**src/rtl/ysyx_23060020_memarb_pkg.sv**
```systemverilog
// Shared types and constants for the IFU/LSU memory arbiter.
package ysyx_23060020_memarb_pkg;

  typedef enum logic [1:0] {
    StIdle,
    StReq,
    StWait,
    StResp
  } state_e;

  localparam logic MID_IFU = 1'b0;
  localparam logic MID_LSU = 1'b1;

  localparam int unsigned DEFAULT_TIMEOUT = 255;
  localparam int unsigned CNT_W           = 8;

endpackage

```
**src/rtl/ysyx_23060020_rr_pick2.sv**
```systemverilog
// Two-input round-robin picker: on a tie the master not granted last wins.
module ysyx_23060020_rr_pick2 (
  input  logic [1:0] valid,
  input  logic       last_grant,
  output logic [1:0] grant
);

  always_comb begin
    grant = 2'b00;
    unique case (valid)
      2'b01:   grant = 2'b01;
      2'b10:   grant = 2'b10;
      2'b11:   grant = last_grant ? 2'b01 : 2'b10;
      default: grant = 2'b00;
    endcase
  end

endmodule

```
**src/rtl/ysyx_23060020_memarb.sv**
```systemverilog
// Shares one memory port between IFU (m0) and LSU (m1); one transaction at a time,
// with a response watchdog so a silent slave cannot stall the core.
module ysyx_23060020_memarb
  import ysyx_23060020_memarb_pkg::*;
#(
  parameter int unsigned AW      = 32,
  parameter int unsigned DW      = 32,
  parameter int unsigned TIMEOUT = DEFAULT_TIMEOUT
) (
  input  logic            clk,
  input  logic            rst,
  input  logic            m0_valid,
  output logic            m0_ready,
  input  logic [AW-1:0]   m0_addr,
  input  logic            m0_wen,
  input  logic [DW-1:0]   m0_wdata,
  input  logic [DW/8-1:0] m0_wmask,
  output logic            m0_rvalid,
  output logic [DW-1:0]   m0_rdata,
  output logic            m0_rerr,
  input  logic            m1_valid,
  output logic            m1_ready,
  input  logic [AW-1:0]   m1_addr,
  input  logic            m1_wen,
  input  logic [DW-1:0]   m1_wdata,
  input  logic [DW/8-1:0] m1_wmask,
  output logic            m1_rvalid,
  output logic [DW-1:0]   m1_rdata,
  output logic            m1_rerr,
  output logic            s_valid,
  input  logic            s_ready,
  output logic [AW-1:0]   s_addr,
  output logic            s_wen,
  output logic [DW-1:0]   s_wdata,
  output logic [DW/8-1:0] s_wmask,
  input  logic            s_rvalid,
  input  logic [DW-1:0]   s_rdata
);

  localparam logic [CNT_W-1:0] TimeoutCnt = CNT_W'(TIMEOUT);

  state_e           state_q, state_d;
  logic             last_grant_q;
  logic             owner_q;
  logic [CNT_W-1:0] cnt_q;
  logic [CNT_W-1:0] cnt_inc;
  logic [DW-1:0]    rdata_q;
  logic             rerr_q;
  logic [1:0]       grant;
  logic             accept;
  logic             win_id;
  logic             expired;

  ysyx_23060020_rr_pick2 u_pick (
    .valid      ({m1_valid, m0_valid}),
    .last_grant (last_grant_q),
    .grant      (grant)
  );

  assign accept  = (state_q == StIdle) && (|grant);
  assign win_id  = grant[1];
  assign cnt_inc = cnt_q + 8'd1;
  assign expired = (cnt_inc == TimeoutCnt);

  always_ff @(posedge clk or negedge rst) begin
    if (!rst) state_q <= StIdle;
    else      state_q <= state_d;
  end

  always_comb begin
    state_d = state_q;
    unique case (state_q)
      StIdle:  if (|grant) state_d = StReq;
      StReq:   if (s_ready) state_d = StWait;
      StWait:  if (s_rvalid || expired) state_d = StResp;
      StResp:  state_d = StIdle;
      default: state_d = StIdle;
    endcase
  end

  always_ff @(posedge clk or negedge rst) begin
    if (!rst) begin
      last_grant_q <= MID_IFU;
      owner_q      <= MID_IFU;
      s_addr       <= '0;
      s_wen        <= 1'b0;
      s_wdata      <= '0;
      s_wmask      <= '0;
      cnt_q        <= '0;
      rdata_q      <= '0;
      rerr_q       <= 1'b0;
    end else begin
      if (accept) begin
        last_grant_q <= win_id;
        owner_q      <= win_id;
        s_addr       <= win_id ? m1_addr  : m0_addr;
        s_wen        <= win_id ? m1_wen   : m0_wen;
        s_wdata      <= win_id ? m1_wdata : m0_wdata;
        s_wmask      <= win_id ? m1_wmask : m0_wmask;
      end
      if (state_q == StReq && s_ready) cnt_q <= '0;
      else if (state_q == StWait)      cnt_q <= cnt_inc;
      // s_rvalid is only honoured in WAIT; stale responses elsewhere are dropped
      if (state_q == StWait) begin
        if (s_rvalid) begin
          rdata_q <= s_rdata;
          rerr_q  <= 1'b0;
        end else if (expired) begin
          rdata_q <= '0;
          rerr_q  <= 1'b1;
        end
      end
    end
  end

  always_comb begin
    // Gate ready with reset so nothing looks accepted while the core is held.
    m0_ready  = rst && (state_q == StIdle) && grant[0];
    m1_ready  = rst && (state_q == StIdle) && grant[1];
    s_valid   = (state_q == StReq);
    m0_rvalid = (state_q == StResp) && (owner_q == MID_IFU);
    m1_rvalid = (state_q == StResp) && (owner_q == MID_LSU);
    m0_rdata  = rdata_q;
    m1_rdata  = rdata_q;
    m0_rerr   = rerr_q;
    m1_rerr   = rerr_q;
  end

endmodule

```
**config.mk**
```make
export PLATFORM = asap7
export DESIGN_NAME = ysyx_23060020_memarb
export DESIGN_NICKNAME = d
export VERILOG_FILES = /design/src/rtl/ysyx_23060020_memarb_pkg.sv /design/src/rtl/ysyx_23060020_rr_pick2.sv /design/src/rtl/ysyx_23060020_memarb.sv
export SDC_FILE = /design/constraint.sdc
export NUM_CORES = 1
export LEC_CHECK = 0
export ABC_AREA = 1
export BUFFER_PORTS_ARGS = -buffer_cell BUFx4_ASAP7_75t_R
export CORE_MARGIN = 1
export CORE_UTILIZATION = 44
export CORNER = WC
export DETAILED_ROUTE_END_ITERATION = 16
export PLACE_DENSITY = 0.79
export SYNTH_ARGS = -nofsm -noshare
export SYNTH_HDL_FRONTEND = slang
export SYNTH_SLANG_ARGS = --single-unit
```
**constraint.sdc**
```tcl
# times in ps, capacitances in fF
create_clock -name clk -period 440 [get_ports clk]
set_input_delay 88 -clock clk [delete_from_list [all_inputs] [get_ports clk]]
set_output_delay 88 -clock clk [all_outputs]
set_load 0.5 [all_outputs]
```
Word level (Yosys, flattened, before mapping)
Cells that the tools add are included.
- add/sub/neg operators: 1
- equality and inequality tests: 10
- multiplexer cells: 16
- bitwise operators: 1
- reduce and logical (&&, ||, !) cells: 14
- operator list (cell ; number):
    32-bit 2-to-1 mux ; 4
    8-bit 2-to-1 mux ; 2
    8-bit by 1-bit adder with 8-bit output (second input constant) ; 1
    2-bit == test (second input constant) ; 4
    8-bit == test (second input constant) ; 1
    2-bit 2-to-1 mux ; 4
    2-bit one-hot mux with 4 select lines ; 1
    1-bit logical AND ; 7
    2-bit one-hot mux with 3 select lines ; 1
    2-bit by 1-bit == test with 1-bit output (second input constant) ; 2
    4-bit 2-to-1 mux ; 1
    2-bit by 1-bit != test with 1-bit output (second input constant) ; 2
    2-bit nonzero test ; 2
    1-bit 2-to-1 mux ; 3
    3-bit AND reduction ; 1
    2-bit zero test ; 1
    2-bit != test (second input constant) ; 1
    2-bit AND reduction ; 1
    2-bit OR reduction ; 1
    1-bit logical OR ; 1
    1-bit inverter ; 1
- register bits after elaboration: 113
- bits of input ports: 176
- output and inout bits: 140
- word-level logic and storage cells: 51

Depth between registers and ports, before layout
Gate-level depths: netlist (run 1).
- word-level depth: 5
- depth in mapped cells: 9

Hierarchy
A second synthesis (run 1) with hierarchy kept.
- cells, all modules: 720
- area total of the unflattened synthesis: 91.504 sq um
- modules (own cells, without submodules) (module ; times used ; cells each ; area an instance (sq um) ; seq. area each (sq um)):
    ysyx_23060020_memarb ; 1 ; 715 ; 91.110 ; 42.836
    ysyx_23060020_rr_pick2 ; 1 ; 5 ; 0.394 ; 0.000

Worst setup path before layout (run 1)
No wires, ideal clock.
- path type: register to output
- start: reg owner_q (netlist name)
- end: out m1_ready
- data arrival time: 345.4 ps
- required time: 352.0 ps
- slack: 6.6 ps
- cell stages (with the launch flop): 8
- path through: DFFASRHQNx1 > INVx1 > AO21x1 > BUFx3 > INVx3 > BUFx4f > BUFx3 > AND3x1
- RTL lines (element ; RTL line ; source):
    to (decl) ; ysyx_23060020_memarb.sv:22 ; output logic m1_ready,

Worst setup path in the final report (run 1)
- start: reg state_q[0]
- end: out m0_ready
- cells in the longest elaborated chain, start to end: 3
- RTL lines (element ; RTL line ; source):
    from (decl) ; ysyx_23060020_memarb.sv:42 ; state_e state_q, state_d;
    from (signal assigned) ; ysyx_23060020_memarb.sv:66 ; if (!rst) state_q <= StIdle;
    from (signal assigned) ; ysyx_23060020_memarb.sv:67 ; else state_q <= state_d;
    2-bit zero test ; ysyx_23060020_memarb.sv:118 ; m0_ready = rst && (state_q == StIdle) && grant[0];
    1-bit logical AND (2 in a row) ; ysyx_23060020_memarb.sv:118 ;
    to (decl) ; ysyx_23060020_memarb.sv:13 ; output logic m0_ready,
No other way between the ends.

==> out/metrics.yaml, run 1 <==
placed_design:
  portBuffers: 315
  place.gp.congestion: 0.572
  place_inst: 1126
  place.detailed.hpwl_um: 1820
  dpl_worst_slack_ps: 25.0
  dpl_cell_area_um2: 125
global_route:
  grtUsagem4: 0.0699
  first_global_vias: 7067
  grt_max_degree: 70
  use_m3: 0.189
  track_usage: 0.107
  overflow: 0
  top_usage_layer: "M2"
  grt_pass1_wl_um: 3590
  m2_usage: 0.224
pwr:
  peakVddDrop_mv: 3.09
  leakage_nw: 1460
  p_per_area_nw_per_um2: 11200
outcome:
  outcome: "complete, but fails checks"
  violations: "negative setup slack"
sta:
  max_freq_mhz: 2230
  worst_pin_slew_ps: 248
  rsz0062_at_grt: "yes"
  min_period_ps: 449
  setup_slack_ps: -9.23
  drv_slew: 0
  fin_worst_skew_ps: 7.20
  fin_crit_sh: 1.02
  final-hold-violation-count: 0
  setup_viol: 2
  finalSetupTns_ps: -15.5
  relSlewSlack: 0.225
layout:
  finalNonFillerCells: 1168
  area_growth_pct: 48.7
  layout-drive-gt1-share: 0.415
  seq_area_um2: 42.8
  fill_cells: 1069
  final_area_um2: 132
  diodes: 0
  multi_input_area_um2: 34.3
  nets: 1227
setup_path:
  slowest_stage: "DFFASRHQNx1"
  critical_path_class: "reg -> out"
  start_kind: "register"
  cp_slowest_stage_delay_ps: 111
  required_ps: 352
  arrival_ps: 361
  crit_chain: "NAND2x1 -> INVx2 -> AND4x1 -> BUFx4"
  cp_max_fo: 3
  worstSetupEndpointType: "primary output"
die:
  ios: 316
  dieArea_um2: 262
  start_util: 0.446
  die_w_um: 16.2
  placementRows: 52
  chipHeight_um: 16.2
  core_area_um2: 199
yosys:
  syn_area_per_cell_um2: 0.137
  netlist_area_um2: 88.5
  synth_seq_cells: 113
  yosys_warnings: 1
  synthCells: 644
  yosysSeqAreaShare: 0.484
  ys_types: 27
detailed_routing:
  wirelength_m2_um: 759
  wire_per_inst_um: 1.96
  vias_per_cell: 6.17
  vias: 7201
  firstDrtPassIters: 3
  drc: 0
  dr_wl_m3_um: 978
  drt_iter0_drc: 134
  drt_wl_total_um: 2290
  wl_m4_um: 377
  ant_nets: 0
clock_tree:
  cts-buffers-inserted: 17
  cts-root-buf: "BUFx4"
  cts_max_level: 4
  worstSkewPairLatency_ps: 121
  clock_sinks: 113
  cts_max_path_buffers: 2
  cts_tree: "built"
  cts.clk_slew.worst_paths_ps: 21
run:
  cap_violations: 0
hold_path:
  worstHoldPathType: "in -> async"
-- per-stage QoR --
step	hold WS (ps)	power, mW	utilization
floorplan	59.8	0.889	-
global placement	82.3	1.18	0.631
detailed placement	82.7	1.19	0.631
CTS	5.67	1.48	0.661
global route	1.66	1.53	0.663
finish	8.11	1.47	0.663
-- area by class of cell --
type | instances | area share
Multi-Input combinational cell | 334 | 0.261
Inverter | 121 | 0.0414
Sequential cell | 113 | 0.325
Tie cell | 113 | 0.0375
Clock buffer | 26 | 0.0369
Tap cell | 104 | 0.0230
Timing Repair Buffer | 351 | 0.271
Clock inverter | 6 | 0.00366
-- repair_timing --
action | CTS | global route
setup buffers | 5 | 4
endpoints found under the hold margin | 11 | 0
pin swaps | 3 | 0
hold buffers | 1 | 0
setup endpoints to repair | 5 | 20
resized for setup | 5 | 6
-- cell usage after synthesis --
cell type | instances | area share
INVx1 | 118 | 0.058
DFFASRHQNx1 | 113 | 0.48
AO21x1 | 92 | 0.091
BUFx2 | 66 | 0.054
OAI21x1 | 63 | 0.083
NAND2x1 | 45 | 0.044
OA21x2 | 44 | 0.051
NOR2x1 | 35 | 0.035
OAI22x1 | 26 | 0.043
AOI21x1 | 6 | 0.0079
AND3x1 | 4 | 0.0040
AO32x1 | 4 | 0.0053
NOR2x2 | 4 | 0.0066
BUFx3 | 3 | 0.0030
BUFx6f | 3 | 0.0049
NAND3x1 | 3 | 0.0054
NOR3x1 | 3 | 0.0054
BUFx4f | 2 | 0.0026
INVx3 | 2 | 0.0016
AND2x2 | 1 | 0.00099
AND4x1 | 1 | 0.0012
AND4x2 | 1 | 0.0013
BUFx12f | 1 | 0.0030
INVx2 | 1 | 0.00066
NAND2x2 | 1 | 0.0016
OR3x1 | 1 | 0.00099
TIEHIx1 | 1 | 0.00049
-- placed cells by master, fill, tap and decap left out, drive strengths merged --
cell and count:
NAND2 46, INV 127, AND2 1, NAND3 3, OAI21 63, DFFASRHQN 113, AND4 2, TIEHI 113
NOR2 39, OR3 1, AO21 92, AND3 4, AO32 4, BUF 377, NOR3 3, OAI22 26
AOI21 6, OA21 44
-- where the power goes --
| part | total [mW] | internal [mW] | switching (mW) |
|---|---|---|---|
| combinational | 0.728 | 0.430 | 0.297 |
| clock | 0.279 | 0.181 | 0.0988 |
| sequential | 0.466 | 0.401 | 0.0644 |
| total | 1.47 | 1.01 | 0.460 |
-- critical path, delay by kind of cell (launching register included) --
| kind | cells | cell delay (ps) |
|---|---|---|
| buf+inv | 2 | 59 |
| simple gates | 2 | 69 |
| flops | 1 | 111 |
-- metal layers --
layer / vias to the layer above / share of wire
M3: 601 / 0.43
M2: 3708 / 0.33
M5: 0 / 0.074
M4: 161 / 0.16
M7: - / 0
M6: 0 / 0
M1: 2731 / -
-- state kept, by name, indices dropped and copies added (netlist names) --
signal / flops
s_wen: 1
s_wmask: 4
cnt_q: 8
m0_rdata: 32
m0_rerr: 1
s_addr: 32
s_wdata: 32
state_q: 2
owner_q: 1
-- logic make-up after synthesis --
| group | count (synthesis) | synth area share |
|---|---|---|
| other | 1 | 0.000494 |
| buffers and inverters | 196 | 0.128 |
| AO/OA/AOI/OAI | 235 | 0.281 |
| AND/OR/NAND/NOR | 99 | 0.107 |
| flip-flops | 113 | 0.484 |
-- final timing paths --
check / to / cells past startpoint / from / slack, ps
min in group clk: s_addr[13]$_DFFE_PN0P_ / 3 / m0_addr[13] / 9
max in group asynchronous: m0_rdata[19]$_DFFE_PN0P_ / 2 / rst / 332
hold / removal: m0_rdata[9]$_DFFE_PN0P_ / 2 / rst / 8
hold reg to reg: m0_rdata[26]$_DFFE_PN0P_ / 1 / m0_rdata[26]$_DFFE_PN0P_ / 82
setup reg to reg: s_addr[11]$_DFFE_PN0P_ / 7 / state_q[0]$_DFFE_PN0P_ / 18
setup / recovery: m0_ready / 4 / state_q[0]$_DFFE_PN0P_ / -9
Note: power is estimated with default switching activity, not from simulation.
==> inputs of run 2 (changes only) <==
CORE_UTILIZATION = 45   (was 44)
CTS_BUF_LIST = BUFx4_ASAP7_75t_R   (was default)
PLACE_DENSITY = 0.81   (was 0.79)
==> run 2 against run 1 <==
The run now ends clean. Routed wire length down 0.70%. Die area decreased by 1.9%. Utilization up 0.71 points. Register-to-register slack worse by 15 ps. Clock power is 47% lower. Sequential share of layout area grew 0.67 points. Cell count fell by 0.60%. Critical path depth increased by 2.
==> out/metrics.yaml, run 2 (synthesis gave the netlist of run 1 again) <==
pwr:
  p_per_area_nw_per_um2: 10400
  leakage_nw: 1400
  peakVddDrop_mv: 3.00
  total_power_mw: 1.34
detailed_routing:
  drt_wl_total_um: 2270
  vias_per_cell: 6.23
  ant_nets: 0
  wire_per_inst_um: 1.96
  wl_m4_um: 375
  dr_wl_m3_um: 1030
  wirelength_m2_um: 716
  drc: 0
  firstDrtPassIters: 4
  drt_iter0_drc: 105
  vias: 7236
clock_tree:
  cts-buffers-inserted: 17
  cts_tree: "built"
  cts_max_path_buffers: 2
  clock_sinks: 113
  worstSkewPairLatency_ps: 105
  cts.clk_slew.worst_paths_ps: 31
  cts_max_level: 4
  cts-root-buf: "BUFx4"
die:
  ios: 316
  chipHeight_um: 16.0
  dieArea_um2: 257
  start_util: 0.460
  die_w_um: 16.0
  core_area_um2: 193
  placementRows: 51
sta:
  fin_worst_skew_ps: 6.95
  rsz0062_at_grt: "yes"
  max_freq_mhz: 2280
  finalSetupTns_ps: 0
  relSlewSlack: 0.292
  worst_pin_slew_ps: 227
  fin_crit_sh: 0.995
  final-hold-violation-count: 0
  setup_viol: 0
  drv_slew: 0
  min_period_ps: 438
  setup_slack_ps: 2.32
setup_path:
  reg2reg_from: "owner_q$_DFFE_PN0P_"
  cp_slowest_stage_delay_ps: 98
  crit_chain: "INVx1 -> AO21x2 -> BUFx2 -> BUFx8 -> AO21x1 -> OA21x2"
  critical_path_class: "reg -> reg"
  ff2ff_path_depth: 6
  worstSetupEndpointType: "register"
  required_ps: 514
  arrival_ps: 512
  reg2reg_slack_ps: 2
  worst_r2r_endpoint: "s_wdata[6]$_DFFE_PN0P_"
  cp_max_fo: 69
  slowest_stage: "DFFASRHQNx1"
  crit_start: "owner_q$_DFFE_PN0P_"
  start_kind: "register"
placed_design:
  place.detailed.hpwl_um: 1830
  place.gp.congestion: 0.569
  dpl_cell_area_um2: 125
  dpl_worst_slack_ps: 24.8
  portBuffers: 315
hold_path:
  worstHoldPathCells: 3
  holdPathEnd: "s_addr[9]$_DFFE_PN0P_"
  hold_path_startpoint: "m0_addr[9]"
  worstHoldPathType: "in -> reg"
global_route:
  track_usage: 0.109
  first_global_vias: 7100
  grt_max_degree: 73
  overflow: 0
  grt_pass1_wl_um: 3590
layout:
  area_growth_pct: 45.7
  final_area_um2: 129
  diodes: 0
  final_util: 0.670
  mostFrequentLayoutCells: "BUFx4 (331), INVx1 (114), DFFASRHQNx1 (113), TIEHIx1 (113), AO21x1 (91)"
  layout_commonest_cell: "BUFx4"
  nets: 1225
  layout-drive-gt1-share: 0.413
outcome:
  outcome: "finished, final reports clean"
run:
  cap_violations: 0
## run 2: cell count changes in the layout (fill, tap and decap cells not counted), moves of 2 or more
cell and delta:
INVx4 -2, BUFx8 -2, BUFx5 -3, BUFx6f +2
BUFx10 -19, BUFx4 +19, INVx3 -3, BUFx3 -6
INVx2 +9
## run 2: metal layers
| layer | up-vias | track usage |
|---|---|---|
| M1 | 2724 | - |
| M2 | 3797 | 0.215 |
| M7 | - | 0 |
| M5 | 2 | 0.0502 |
| M4 | 158 | 0.0738 |
| M6 | 0 | 0 |
| M3 | 555 | 0.204 |
## run 2: metrics by stage
step	instances	hold WS, ps
after global placement	1122	82.4
after global routing	1161	10.5
after CTS	1158	16.9
after floorplan	756	59.8
final	1161	22.1
after detailed placement	1122	82.2
## run 2: layout make-up
type                            count  area (um^2)
Fill cell                        1016         63.6
Timing Repair Buffer              349         35.9
Clock buffer                       19         1.94
Clock inverter                     10        0.612
Multi-Input combinational cell    334         34.3
Inverter                          121         5.47
Tap cell                          102         2.97
Tie cell                          113         4.94
Sequential cell                   113         42.8
## run 2: where the power goes
part / switching [mW] / total, mW / internal [mW]
Combinational: 0.294 / 0.727 / 0.432
Clock: 0.0838 / 0.149 / 0.0650
Sequential: 0.0670 / 0.467 / 0.400
Total: 0.445 / 1.34 / 0.897
## run 2: worst max-delay path by stage
stage / to / cells after the start
after floorplan: m1_ready / 7
after global placement: s_wdata[30]$_DFFE_PN0P_ / 7
after detailed placement: m0_rdata[18]$_DFFE_PN0P_ / 8
after CTS: m1_ready / 4
after global routing: m0_ready / 4
final: s_wdata[6]$_DFFE_PN0P_ / 6
## run 2: critical path, delay by kind of cell, from the launching register on
kind	cells	cell delay [ps]
compound gates	3	140
buf+inv	3	113
flops	1	98
## run 2: what timing repair did
action	CTS	global route
endpoints found under the hold margin	10	0
endpoints found under the setup margin	5	46
pin swaps	2	3
setup buffers	4	3
hold buffers	3	0
resized for setup	7	10
==> inputs of run 3 (changes only) <==
GPL_TIMING_DRIVEN = 0   (was default)
==> run 3 against run 2 <==
The flow now finishes with violations (negative setup slack). Largest power group unchanged. Register-to-register slack gained 13 ps. Routed wire length grew 6.4%. Cell count grew 7.0%. Clock skew shrank 0.21 ps.
==> out/metrics.yaml, run 3 (synthesis gave the netlist of run 1 again) <==
die:
  chipHeight_um: 16.0
  die_w_um: 16.0
  start_util: 0.460
  core_area_um2: 193
  placementRows: 51
  ios: 316
  dieArea_um2: 257
clock_tree:
  cts-buffers-inserted: 17
  cts_max_path_buffers: 2
  clock_sinks: 113
  cts_tree: "built"
  cts-root-buf: "BUFx4"
  cts_max_level: 4
  cts.clk_slew.worst_paths_ps: 32
  worstSkewPairLatency_ps: 105
sta:
  fin_worst_skew_ps: 6.74
  fin_crit_sh: 1.03
  max_freq_mhz: 2200
  hold-worst-slack_ps: 8.18
  drv_slew: 0
  min_period_ps: 454
  rsz0062_at_grt: "yes"
  setup_slack_ps: -14.1
  relSlewSlack: 0.649
  finalSetupTns_ps: -19.7
  worst_pin_slew_ps: 112
  final-hold-violation-count: 0
  setup_viol: 2
run:
  cap_violations: 0
layout:
  nets: 1304
  area_growth_pct: 53.5
  final_util: 0.706
  finalNonFillerCells: 1242
  diodes: 0
  mostFrequentLayoutCells: "BUFx4 (330), INVx1 (113), DFFASRHQNx1 (113), TIEHIx1 (113), AO21x1 (91)"
  layout_commonest_cell: "BUFx4"
  layout-drive-gt1-share: 0.455
detailed_routing:
  dr_wl_m3_um: 1080
  wirelength_m2_um: 797
  vias: 7539
  firstDrtPassIters: 4
  ant_nets: 0
  vias_per_cell: 6.07
  drc: 0
  drt_wl_total_um: 2420
  wire_per_inst_um: 1.94
  drt_iter0_drc: 114
  wl_m4_um: 385
placed_design:
  place.gp.congestion: 0.565
  portBuffers: 315
  place_inst: 1176
  place.detailed.hpwl_um: 1940
global_route:
  grt_max_degree: 35
  track_usage: 0.113
  first_global_vias: 7260
  grt_pass1_wl_um: 3730
  overflow: 0
setup_path:
  arrival_ps: 366
  start_kind: "register"
  critical_path_class: "reg -> out"
  required_ps: 352
  ff2ff_path_depth: 8
  cp_max_fo: 4
  reg2reg_from: "cnt_q[4]$_DFFE_PN0P_"
  reg2reg_slack_ps: 15
  worst_r2r_endpoint: "m0_rdata[18]$_DFFE_PN0P_"
  worstSetupEndpointType: "primary output"
pwr:
  power_frac_seq: 0.322
  p_sw_frac: 0.332
  p_per_area_nw_per_um2: 10500
  pwr-share-comb: 0.567
  peakVddDrop_mv: 3.24
  clkPwrFrac: 0.111
  p_sw_uw: 475
  total_power_mw: 1.43
  leakage_nw: 1530
  p_int_uw: 953
hold_path:
  worstHoldPathType: "in -> async"
outcome:
  outcome: "complete, but fails checks"
  violations: "negative setup slack"
## run 3: cell count changes in the layout (fill, tap and decap cells not counted), moves of 3 or more
cell,change
BUFx2,+64
BUFx16f,+3
BUFx3,+12
INVx3,+4
INVx4,+4
INVx2,-3
## run 3: worst max-delay path: stages, from the launching register on
cell and delay (ps):
DFFASRHQNx1 96, INVx1 25, AO21x2 52, INVx4 19
AND3x1 40, BUFx4f 27
## run 3: worst max-delay path by stage
stage                   startpoint  slack, ps  depth (start not counted)       end
2_1_floorplan  owner_q$_DFFE_PN0P_          7                          7  m1_ready
3_3_place_gp   owner_q$_DFFE_PN0P_        -85                          8  m1_ready
3_5_place_dp   owner_q$_DFFE_PN0P_        -83                          8  m1_ready
4_1_cts        owner_q$_DFFE_PN0P_        -66                          8  m1_ready
5_1_grt        owner_q$_DFFE_PN0P_        -34                          5  m1_ready
6_report       owner_q$_DFFE_PN0P_        -14                          5  m1_ready
## run 3: power groups by stage
stage | Sequential (mW) | Clock (mW) | Combinational, mW
finish | 0.461 | 0.158 | 0.810
global route | 0.466 | 0.168 | 0.852
CTS | 0.464 | 0.160 | 0.782
detailed placement | 0.471 | 0 | 0.762
global placement | 0.470 | 0 | 0.753
floorplan | 0.463 | 0 | 0.426
## run 3: final cells by class
type / count / area, um^2
Buffer: 72 / 6.24
Timing Repair inverter: 1 / 0.0583
Inverter: 121 / 5.48
Tap cell: 102 / 2.97
Multi-Input combinational cell: 335 / 34.5
Timing Repair Buffer: 354 / 36.1
Clock inverter: 12 / 0.846
Sequential cell: 113 / 42.8
Fill cell: 1054 / 56.7
Clock buffer: 19 / 1.94
Tie cell: 113 / 4.94
## run 3: stage by stage
stage               setup WS (ps)  cell area, um^2
CTS                         -65.9              134
global route                -34.0              136
finish                      -14.1              136
floorplan                    6.56             93.4
detailed placement          -82.8              130
global placement            -84.6              129
## run 3: timing repair
item,in CTS,in global routing
endpoints found under the setup margin,66,99
hold buffers,1,0
setup buffers,15,22
cloned,0,6
hold endpoints to repair,27,0
pin swaps,1,9
resized for setup,19,33
## run 3: per-layer routing
layer / track usage / share of wire
M2: 0.235 / 0.33
M3: 0.206 / 0.45
M4: 0.0764 / 0.16
M5: 0.0469 / 0.063
M6: 0 / 0
M7: 0 / 0
